**src/rtl/timer_axil_regs.sv**
```systemverilog
// AXI4-Lite register block for a timer core: CTRL pulses, LOAD, live COUNT, RW1C STATUS.
// Define TIMER_IRQ_MASK_EN to add an IRQ_EN register at 0x10 that gates irq_out.
module timer_axil_regs #(
   parameter int ADDR_W = 5
) (
   input  logic              clk,
   input  logic              rst,
   input  logic [ADDR_W-1:0] s_awaddr,
   input  logic              s_awvalid,
   output logic              s_awready,
   input  logic [31:0]       s_wdata,
   input  logic [3:0]        s_wstrb,
   input  logic              s_wvalid,
   output logic              s_wready,
   output logic [1:0]        s_bresp,
   output logic              s_bvalid,
   input  logic              s_bready,
   input  logic [ADDR_W-1:0] s_araddr,
   input  logic              s_arvalid,
   output logic              s_arready,
   output logic [31:0]       s_rdata,
   output logic [1:0]        s_rresp,
   output logic              s_rvalid,
   input  logic              s_rready,
   output logic              start,
   output logic              stop,
   output logic [31:0]       load_val,
   input  logic [31:0]       cur_count,
   input  logic              timer_irq,
   output logic              irq_out
);

   localparam int WW = ADDR_W - 2;
   localparam logic [WW-1:0] A_CTRL   = WW'(0);
   localparam logic [WW-1:0] A_LOAD   = WW'(1);
   localparam logic [WW-1:0] A_COUNT  = WW'(2);
   localparam logic [WW-1:0] A_STATUS = WW'(3);
   localparam logic [WW-1:0] A_IRQ_EN = WW'(4);
   localparam logic [1:0] RESP_OKAY   = 2'b00;
   localparam logic [1:0] RESP_SLVERR = 2'b10;

   typedef enum logic {W_IDLE, W_RESP} wstate_t;
   typedef enum logic {R_IDLE, R_DATA} rstate_t;

   wstate_t     wstate_q, wstate_d;
   rstate_t     rstate_q, rstate_d;
   logic [1:0]  bresp_q, bresp_d;
   logic [1:0]  rresp_q, rresp_d;
   logic [31:0] rdata_q, rdata_d;
   logic        start_q, start_d;
   logic        stop_q, stop_d;
   logic [31:0] load_q, load_d;
   logic        pend_q, pend_d;
   logic        irq_prev_q;
   logic        irq_out_q, irq_out_d;
   logic        en_q, en_d;
   logic        wr_acc, rd_acc, clr_pend;

   logic [WW-1:0] aw_word, ar_word;
   assign aw_word = s_awaddr[ADDR_W-1:2];
   assign ar_word = s_araddr[ADDR_W-1:2];

   logic unused_addr_lsbs;
   assign unused_addr_lsbs = ^{s_awaddr[1:0], s_araddr[1:0]};

   function automatic logic is_mapped(input logic [WW-1:0] w);
      logic m;
      m = (w == A_CTRL) || (w == A_LOAD) || (w == A_COUNT) || (w == A_STATUS);
`ifdef TIMER_IRQ_MASK_EN
      m = m || (w == A_IRQ_EN);
`endif
      return m;
   endfunction

   // Write channel: address and data are only taken together, one response outstanding.
   always_comb begin
      wstate_d = wstate_q;
      bresp_d  = bresp_q;
      start_d  = 1'b0;
      stop_d   = 1'b0;
      load_d   = load_q;
      en_d     = en_q;
      clr_pend = 1'b0;
      wr_acc   = 1'b0;
      case (wstate_q)
         W_IDLE: begin
            if (!rst && s_awvalid && s_wvalid) begin
               wr_acc   = 1'b1;
               wstate_d = W_RESP;
               bresp_d  = is_mapped(aw_word) ? RESP_OKAY : RESP_SLVERR;
            end
         end
         W_RESP: begin
            if (s_bready) wstate_d = W_IDLE;
         end
         default: wstate_d = W_IDLE;
      endcase
      if (wr_acc) begin
         if (aw_word == A_CTRL) begin
            start_d = s_wstrb[0] & s_wdata[0];
            stop_d  = s_wstrb[0] & s_wdata[1];
         end
         if (aw_word == A_LOAD) begin
            for (int b = 0; b < 4; b++)
               if (s_wstrb[b]) load_d[8*b +: 8] = s_wdata[8*b +: 8];
         end
         if (aw_word == A_STATUS) clr_pend = s_wstrb[0] & s_wdata[0];
`ifdef TIMER_IRQ_MASK_EN
         if (aw_word == A_IRQ_EN && s_wstrb[0]) en_d = s_wdata[0];
`endif
      end
   end

   // A new timer_irq edge beats a simultaneous software clear.
   always_comb begin
      pend_d = (timer_irq & ~irq_prev_q) | (pend_q & ~clr_pend);
`ifdef TIMER_IRQ_MASK_EN
      irq_out_d = pend_q & en_q;
`else
      irq_out_d = pend_q;
`endif
   end

   // Read channel: data is captured at accept so it reflects pre-write register state.
   always_comb begin
      rstate_d = rstate_q;
      rdata_d  = rdata_q;
      rresp_d  = rresp_q;
      rd_acc   = 1'b0;
      case (rstate_q)
         R_IDLE: begin
            if (!rst && s_arvalid) begin
               rd_acc   = 1'b1;
               rstate_d = R_DATA;
            end
         end
         R_DATA: begin
            if (s_rready) rstate_d = R_IDLE;
         end
         default: rstate_d = R_IDLE;
      endcase
      if (rd_acc) begin
         rresp_d = RESP_OKAY;
         rdata_d = 32'h0;
         case (ar_word)
            A_CTRL:   rdata_d = 32'h0;
            A_LOAD:   rdata_d = load_q;
            A_COUNT:  rdata_d = cur_count;
            A_STATUS: rdata_d = {31'h0, pend_q};
`ifdef TIMER_IRQ_MASK_EN
            A_IRQ_EN: rdata_d = {31'h0, en_q};
`endif
            default:  rresp_d = RESP_SLVERR;
         endcase
      end
   end

   always_ff @(posedge clk or posedge rst) begin
      if (rst) begin
         wstate_q   <= W_IDLE;
         rstate_q   <= R_IDLE;
         bresp_q    <= 2'b00;
         rresp_q    <= 2'b00;
         rdata_q    <= 32'h0;
         start_q    <= 1'b0;
         stop_q     <= 1'b0;
         load_q     <= 32'h0;
         pend_q     <= 1'b0;
         irq_prev_q <= 1'b0;
         irq_out_q  <= 1'b0;
         en_q       <= 1'b0;
      end else begin
         wstate_q   <= wstate_d;
         rstate_q   <= rstate_d;
         bresp_q    <= bresp_d;
         rresp_q    <= rresp_d;
         rdata_q    <= rdata_d;
         start_q    <= start_d;
         stop_q     <= stop_d;
         load_q     <= load_d;
         pend_q     <= pend_d;
         irq_prev_q <= timer_irq;
         irq_out_q  <= irq_out_d;
         en_q       <= en_d;
      end
   end

   assign s_awready = wr_acc;
   assign s_wready  = wr_acc;
   assign s_bvalid  = (wstate_q == W_RESP);
   assign s_bresp   = bresp_q;
   assign s_arready = !rst && (rstate_q == R_IDLE);
   assign s_rvalid  = (rstate_q == R_DATA);
   assign s_rdata   = rdata_q;
   assign s_rresp   = rresp_q;
   assign start     = start_q;
   assign stop      = stop_q;
   assign load_val  = load_q;
   assign irq_out   = irq_out_q;

endmodule

```
**config.mk**
```make
export PLATFORM = asap7
export DESIGN_NAME = timer_axil_regs
export DESIGN_NICKNAME = d
export VERILOG_FILES = /design/src/rtl/timer_axil_regs.sv
export SDC_FILE = /design/constraint.sdc
export NUM_CORES = 1
export LEC_CHECK = 0
export BUFFER_PORTS_ARGS = -buffer_cell BUFx2_ASAP7_75t_R
export CORE_MARGIN = 1
export CORE_UTILIZATION = 46
export CORNER = TC
export DETAILED_ROUTE_END_ITERATION = 8
export PLACE_DENSITY = 0.79
export SYNTH_ARGS = -nofsm -noshare
export SYNTH_HDL_FRONTEND = slang
export SYNTH_SLANG_ARGS = --single-unit
export TNS_END_PERCENT = 5
```
**constraint.sdc**
```tcl
# times in ps, capacitances in fF
create_clock -name clk -period 280 [get_ports clk]
set_clock_uncertainty 15 [all_clocks]
set_input_delay 28 -clock clk [delete_from_list [all_inputs] [get_ports clk]]
set_output_delay 28 -clock clk [all_outputs]
set_load 2 [all_outputs]
```
==> out/results.tsv, run 1 <==
metric	value	unit
wl	1.39	mm
grt_pass1_vias	4748	
ys_top_cells_by_area	DFFASRHQNx1, AOI221x1, AOI21x1	
antennaDiodeCount	0	
dp_hpwl	956	um
dieHeight	12.8	um
synthFlopType	DFFASRHQNx1	
synthAdderAreaFrac	0	%
postPlaceCellArea	69.1	um^2
tritoncts.num_buffers	9	
cts.reportedPaths.clkPinSlew	24	ps
gp_congestion	0.540	
grt_max_degree	74	
m2_length	439	um
arrival	234	ps
syn_to_final_growth	53.9	%
ir_worst_vdd	5.61	mV
yosysTopAreaCell	DFFASRHQNx1	
cellPowerDensity	11000	nW/um^2
period_share	98.8	%
initial_core_util	47.5	%
rsz0062_at_grt	yes	
vias_per_cell	5.90	
final_nets	808	
clk_latency	62	ps
num_rows	39	
dr_wl_m4	178	um
synth-async-reset-ratio	100	%
netlist_top_cells_count	INVx1, DFFASRHQNx1, OA21x2	
synth_simple_gate_area_share	8.16	%
worst_pin_slew	217	ps
finalHoldViolCount	0	
die_w	12.8	um
synth.most_common_cell	INVx1	
worstSetupStartpointType	flip-flop	
syn-instance-count	339	
finalCriticalPeriod	277	ps
cp_max_fo	6	
clockBufferDepth	2	
synth.avg_cell_area	0.159	um^2
drtIter0Drc	111	
final_core_util	73.1	%
m3_length	694	um
vias	4749	
fmax	3610	MHz
dieArea	164	um^2
min_path_type	in -> reg	
finalInstanceArea	82.8	um^2
post-route-drc-count	0	
io_pins	162	
slew_violations	0	
cts_tree	done	
ys_seq_area_share	51.5	%
synth_compound_area_share	28.9	%
grt-ovfl-total	0	
dr.pass1.iters	4	
synth.distinct_cells	30	
leakage	59.0	nW
cts_htree_levels	3	
clock-sinks	73	
max_cap_violations	0	
fin_total_pwr	0.000910	W
yosys_warnings	1	
path_class	reg -> out	
setup_violations	0	
postRouteAntennaNets	0	
end_kind	output pin	
fin_hold_ws	5.29	ps
port_buffers	155	
synth_top_area_share	51.5	%
grt_pass1_wl	2.17	mm
grt_util_all_layers	10.3	%
fin_ws	3.33	ps
synth_seq_cells	73	
slew_headroom	32.1	%
root_buffer	BUFx4	
wire_per_inst	1.72	um
required	237	ps
outcome	finished clean	
drive_above_1_share	53.2	%
synth_comb_area_leader	compound AO/OA/AOI/OAI gates	
synth_xor_xnor_area_share	0	%
fp.coreArea	113	um^2
synth_area	53.8	um^2
dpl_worst_slack	18.9	ps
[metal layers]
metal | global-route usage (%) | up-vias | part of all wire (%)
M3 | 21.0 | 342 | 50
M7 | 0 | - | 0
M6 | 0 | 0 | 0
M4 | 5.08 | 90 | 13
M5 | 3.66 | 0 | 5.3
M2 | 20.7 | 2508 | 32
M1 | - | 1809 | -
[kinds of logic (layout without fill, tap and decap cells)]
family | after synthesis | count (layout)
compound gates | 119 | 119
other cells | 2 | 75
buf+inv | 103 | 418
flops | 73 | 73
simple gates | 42 | 42
[through the flow]
stage                     setup TNS, ps  instances
after detailed placement              0        632
after floorplan                       0        412
after CTS                             0        781
after global placement                0        632
after global routing              -4.20        805
final                                 0        805
[layout by cell type, fill, tap and decap left out, types with 2 or more instances in the layout]
cell,netlist,routed
AND2x4,2,2
AND3x1,2,2
AND4x2,2,2
AO21x1,18,18
AOI21x1,32,32
AOI221x1,31,31
BUFx10,0,2
BUFx2,3,311
BUFx3,11,8
BUFx4,0,9
BUFx6f,6,2
BUFx8,0,4
DFFASRHQNx1,73,73
INVx1,78,78
NAND2x1,22,22
NAND2x2,4,4
NOR2x1,2,2
OA21x2,35,35
OAI21x1,2,2
OR5x1,2,2
TIEHIx1,1,73
TIELOx1,1,2
[where the power goes]
part	internal, W	switching (W)	total, W
logic	0.000151	0.000151	0.000302
clock network	0.000138	0.000104	0.000242
registers	0.000331	0.0000352	0.000366
[sequential cells by signal, indices dropped and copies added (netlist names)]
signal	count
load_val	32
s_rdata	32
irq_out	1
irq_out_d	1
irq_prev_q	1
s_bresp	1
s_bvalid	1
s_rresp	1
s_rvalid	1
start	1
stop	1
[critical path: stages (launching register included)]
cell	delay [ps]
DFFASRHQNx1	67
NAND2x1	17
OR3x2	46
INVx5	15
BUFx2	24
[area by class of cell]
cell class                      count  area [um^2]
Fill cell                         498         30.4
Sequential cell                    73         27.7
Timing Repair Buffer              321         23.9
Multi-Input combinational cell    161         19.9
Inverter                           81         3.65
Tie cell                           75         3.28
Tap cell                           78         2.27
Clock buffer                       16         2.10
[final timing paths]
path / start / depth (start not counted) / endpoint / slack [ps]
worst max-delay path: s_bvalid / 4 / s_wready / 3
worst min-delay path: s_wdata[26] / 4 / load_val[26] / 5
worst max register to register: s_bvalid / 7 / load_val[3] / 6
worst min register to register: s_rdata[23] / 1 / s_rdata[23] / 42
max in group asynchronous: rst / 3 / load_val[17] / 174
min in group asynchronous: rst / 3 / s_rvalid / 19
[repair_timing]
item,CTS,global route
setup endpoints to repair,2,9
setup buffers,1,1
hold buffers,132,23
pin swaps,0,2
gates resized for setup,0,1
hold endpoints to repair,72,28
(Power assumes the default switching activity.)
==> run 2, diff against run 1 <==
--- a/config.mk
+++ b/config.mk
@@ -5,7 +5,7 @@
 export SDC_FILE = /design/constraint.sdc
 export NUM_CORES = 1
 export LEC_CHECK = 0
-export BUFFER_PORTS_ARGS = -buffer_cell BUFx2_ASAP7_75t_R
+export BUFFER_PORTS_ARGS = -buffer_cell BUFx3_ASAP7_75t_R
 export CORE_MARGIN = 1
 export CORE_UTILIZATION = 46
 export CORNER = TC
==> run 2 against run 1 <==
Net effect:
- combinational power grew 12%
- design area is 3.2% higher
- sequential share of layout area is 1.0 points lower
- routed wire length increased by 4.5%
- maximum frequency shrank 0.16%
- first-iteration DRC count decreased by 28%
- utilization rose by 2.3 points
- via count grew 2.8%
==> out/results.tsv, run 2 (synthesized netlist as in run 1, its figures left out) <==
metric	value	unit
multi_input_area	19.9	um^2
wire_per_inst	1.78	um
antennaDiodeCount	0	
finalCriticalPeriod	277	ps
finalInstanceArea	85.4	um^2
cp_cell_sequence	BUFx3 > AND2x4 > AND5x2 > BUFx12f > NAND2x2 > OA21x2 > BUFx2	
leakage	65.3	nW
tritoncts.num_buffers	9	
postPlaceCellArea	71.4	um^2
dieHeight	12.8	um
initial_core_util	47.5	%
ir_worst_vdd	6.58	mV
fp.coreArea	113	um^2
dieArea	164	um^2
vias_per_cell	6.00	
setup_violations	0	
syn_to_final_growth	58.9	%
slew_violations	0	
outcome	finished clean	
fin_hold_ws	2.99	ps
final_nets	817	
worst_pin_slew	263	ps
required	311	ps
postRouteAntennaNets	0	
fin_ws	2.90	ps
cellPowerDensity	10800	nW/um^2
grt_pass1_vias	4817	
num_rows	39	
worstSetupStartpointType	flip-flop	
max_cap_violations	0	
grt_pass1_wl	2.24	mm
regArea	27.7	um^2
cts_tree	done	
arrival	308	ps
vias	4884	
min_path_type	in -> reg	
critPathMaxStageDelay	68	ps
clk_latency	62	ps
dp_hpwl	951	um
grt-ovfl-total	0	
rsz0062_at_grt	no	
fin_total_pwr	0.000919	W
clock-sinks	73	
path_class	reg -> reg	
timing.critical_path.from	s_bvalid	
critPathBufInv	3	
port_buffers	155	
post-route-drc-count	0	
cts.reportedPaths.clkPinSlew	23	ps
drive_above_1_share	53.8	%
n_fill_cell	490	
grt_util_all_layers	10.6	%
wl	1.45	mm
end_kind	flip-flop	
mostFrequentLayoutCell	BUFx2	
cpMaxStageDelayCell	DFFASRHQNx1	
clockBufferDepth	2	
drtIter0Drc	80	
hold_start	s_awaddr[4]	
most-common-layout-cells	BUFx2, BUFx3, INVx1	
io_pins	162	
gp_congestion	0.538	
cts_htree_levels	3	
fmax	3610	MHz
finalHoldViolCount	0	
r2r_start	s_bvalid	
period_share	99.0	%
grt_max_degree	74	
cp_max_fo	20	
r2r_slack	3	ps
slew_headroom	17.9	%
dpl_worst_slack	20.7	ps
dr.pass1.iters	3	
crit_family	simple AND/OR/NAND/NOR gates	
root_buffer	BUFx4	
die_w	12.8	um
tns	0	ps
[run 2: path summary, 6_finish.rpt]
path,to,cells after the start
worst max-delay path,load_val[27],7
worst min-delay path,s_bresp[1],5
worst max register to register,load_val[27],7
worst min register to register,s_rdata[16],1
max in group asynchronous,s_rdata[27],4
min in group asynchronous,load_val[2],4
[run 2: final cells by class]
class	count	area share (%)
well taps	78	2.66
repair buffers	330	31.4
inverters	81	4.27
clock inverters	1	0.0853
multi-input cells	161	23.3
tie cells	75	3.84
clock buffers	15	2.01
flip-flops and latches	73	32.4
[run 2: per-layer routing]
metal | vias to the layer above | track usage, % | wire, um
M7 | - | 0 | 0
M2 | 2593 | 19.9 | 440
M6 | 0 | 0 | 0
M1 | 1827 | - | -
M5 | 0 | 5.04 | 95
M4 | 101 | 4.59 | 169
M3 | 363 | 22.6 | 744
[run 2: tightest hold or removal path, cell delays in order]
cell and delay (ps):
BUFx2 15, BUFx3 18, INVx1 11, NAND2x1 9, OA21x2 16
[run 2: through the flow]
step | std cells | utilization [%]
detailed placement | 632 | 63.1
global route | 814 | 75.5
CTS | 780 | 73.2
finish | 814 | 75.5
global placement | 632 | 63.1
floorplan | 412 | -
[run 2: what timing repair did]
item                                    in CTS  in global routing
hold endpoints to repair                    72                 31
endpoints found under the setup margin       2                  9
pin swaps                                    0                  1
setup buffers                                1                  0
hold buffers                               131                 34
gates resized for setup                      0                  1
[run 2: where the power goes]
part	total [W]	internal, W	switching [W]
registers	0.000367	0.000331	0.0000354
logic	0.000339	0.000183	0.000156
clock network	0.000214	0.000111	0.000103
total	0.000919	0.000625	0.000294
==> run 3, diff against run 2 <==
--- a/config.mk
+++ b/config.mk
@@ -7,10 +7,10 @@
 export LEC_CHECK = 0
 export BUFFER_PORTS_ARGS = -buffer_cell BUFx3_ASAP7_75t_R
 export CORE_MARGIN = 1
-export CORE_UTILIZATION = 46
+export CORE_UTILIZATION = 51
 export CORNER = TC
 export DETAILED_ROUTE_END_ITERATION = 8
-export PLACE_DENSITY = 0.79
+export PLACE_DENSITY = 0.83
 export SYNTH_ARGS = -nofsm -noshare
 export SYNTH_HDL_FRONTEND = slang
 export SYNTH_SLANG_ARGS = --single-unit
==> constraint.sdc (replaced) <==
# times in ps, capacitances in fF
create_clock -name clk -period 290 [get_ports clk]
set_clock_uncertainty 15 [all_clocks]
set_input_delay 29 -clock clk [delete_from_list [all_inputs] [get_ports clk]]
set_output_delay 29 -clock clk [all_outputs]
set_load 2 [all_outputs]
==> run 3 against run 2 <==
Net effect:
- critical path depth decreased by 2
- combinational power increased by 3%
- maximum frequency down 5.1%
- register-to-register slack lost 5 ps
- worst hold slack gained 0.82 ps
- first-iteration DRC count down 10%
- clock-buffer cell count up 1
- global-route usage rose by 1.3 points
- largest cell class is now buffers
- non-clock buffer count grew 57
- the flow now finishes with violations (setup timing)
- die area is 8.3% lower
- flip-flop and latch count did not move
- critical path type unchanged
- sequential power is 4% lower
==> out/results.tsv, run 3 (synthesized netlist as in run 1, its figures left out) <==
metric	value	unit
outcome	finished, violations left	
violations	setup timing	
mostFrequentLayoutCell	BUFx2	
antennaDiodeCount	0	
required	327	ps
clock-sinks	73	
m2_length	466	um
cp_cell_sequence	AND2x4 > AND5x2 > NAND2x2 > OA21x2 > BUFx2	
ir_worst_vdd	4.52	mV
fin_total_pwr	0.000914	W
critPathBufInv	1	
crit_family	simple AND/OR/NAND/NOR gates	
dr.pass1.iters	4	
vias_per_cell	6.18	
m3_length	932	um
numPlacedInstances	626	
die_w	12.3	um
max_cap_violations	0	
grt_pass1_wl	2.29	mm
leakage	69.1	nW
dieArea	151	um^2
gp_congestion	0.549	
wire_per_inst	1.99	um
grt_pass1_vias	4732	
cts_htree_levels	3	
fp.coreArea	102	um^2
syn_to_final_growth	66.0	%
num_rows	37	
cts.reportedPaths.clkPinSlew	36	ps
worst_pin_slew	238	ps
grt_util_all_layers	12.0	%
final_nets	874	
drtIter0Drc	72	
wl	1.73	mm
initial_core_util	52.7	%
arrival	329	ps
regArea	27.7	um^2
io_pins	162	
final_core_util	87.5	%
grt_max_degree	74	
port_buffers	155	
slew_violations	0	
setup_violations	5	
instances_no_fill	867	
n_fill_cell	318	
postRouteAntennaNets	0	
gr-usage-m4	6.06	%
fin_ws	-2.10	ps
use_m2	22.0	%
end_kind	flip-flop	
clk_latency	66	ps
post-route-drc-count	0	
worstSetupStartpointType	flip-flop	
grt-ovfl-total	0	
fin_hold_ws	3.80	ps
dpl_worst_slack	20.5	ps
clockBufferDepth	2	
cpMaxStageDelayCell	DFFASRHQNx1	
path_class	reg -> reg	
most-common-layout-cells	BUFx2, BUFx3, INVx1	
critPathMaxStageDelay	82	ps
slew_headroom	25.6	%
multi_input_area	19.9	um^2
cts_tree	done	
rsz0062_at_grt	yes	
finalHoldViolCount	0	
finalCriticalPeriod	292	ps
period_share	101	%
cellPowerDensity	10200	nW/um^2
min_path_type	in -> reg	
cp_max_fo	20	
tritoncts.num_buffers	9	
root_buffer	BUFx2	
drive_above_1_share	57.1	%
dp_hpwl	971	um
dieHeight	12.3	um
fmax	3420	MHz
use_m3	26.0	%
vias	5358	
grt_busiest_layer	M3	
dr_wl_m4	241	um
run 3: cell type report:
type / instances / area share (%)
repair buffers: 387 / 34.5
flip-flops and latches: 73 / 31.0
multi-input cells: 161 / 22.3
inverters: 81 / 4.08
tie cells: 75 / 3.68
well taps: 74 / 2.42
clock buffers: 16 / 1.98
run 3: worst register-to-register path: cells and delay by family, from the launching register on:
kind	cells	stage delay [ps]
AND/OR/NAND/NOR	3	131
buffers and inverters	1	18
flip-flops	1	82
AO/OA/AOI/OAI	1	32
run 3: layer usage:
metal / share of wire (%) / vias to the layer above
M5: 5.0 / 0
M7: 0 / -
M1: - / 1941
M4: 14 / 101
M2: 27 / 2824
M3: 54 / 492
M6: 0 / 0
run 3: repair_timing:
item                                   4_1_cts  5_1_grt
setup endpoints to repair                    2        9
endpoints found under the hold margin       72       51
hold buffers                               129       90
pin swaps                                    0        4
gates resized for setup                      0        0
setup buffers                                1        5
run 3: final timing paths:
path / start / endpoint / slack (ps) / cells after the start
setup / recovery: s_bvalid / load_val[26] / -2 / 5
hold / removal: cur_count[30] / s_rdata[30] / 4 / 5
setup reg to reg: s_bvalid / load_val[26] / -2 / 5
hold reg to reg: irq_out_d / irq_out / 40 / 1
max in group asynchronous: rst / s_rdata[23] / 185 / 3
min in group asynchronous: rst / s_rdata[3] / 7 / 3
run 3: through the flow:
stage               instance area (um^2)  TNS (ps)
floorplan                           57.0         0
global placement                    71.0         0
detailed placement                  71.0         0
CTS                                 82.2         0
global route                        89.2     -31.8
finish                              89.2     -5.34
run 3: power breakdown:
group,total [W],switching [W],internal [W]
registers,0.000354,0.0000360,0.000318
logic,0.000350,0.000162,0.000187
clock network,0.000211,0.000107,0.000104
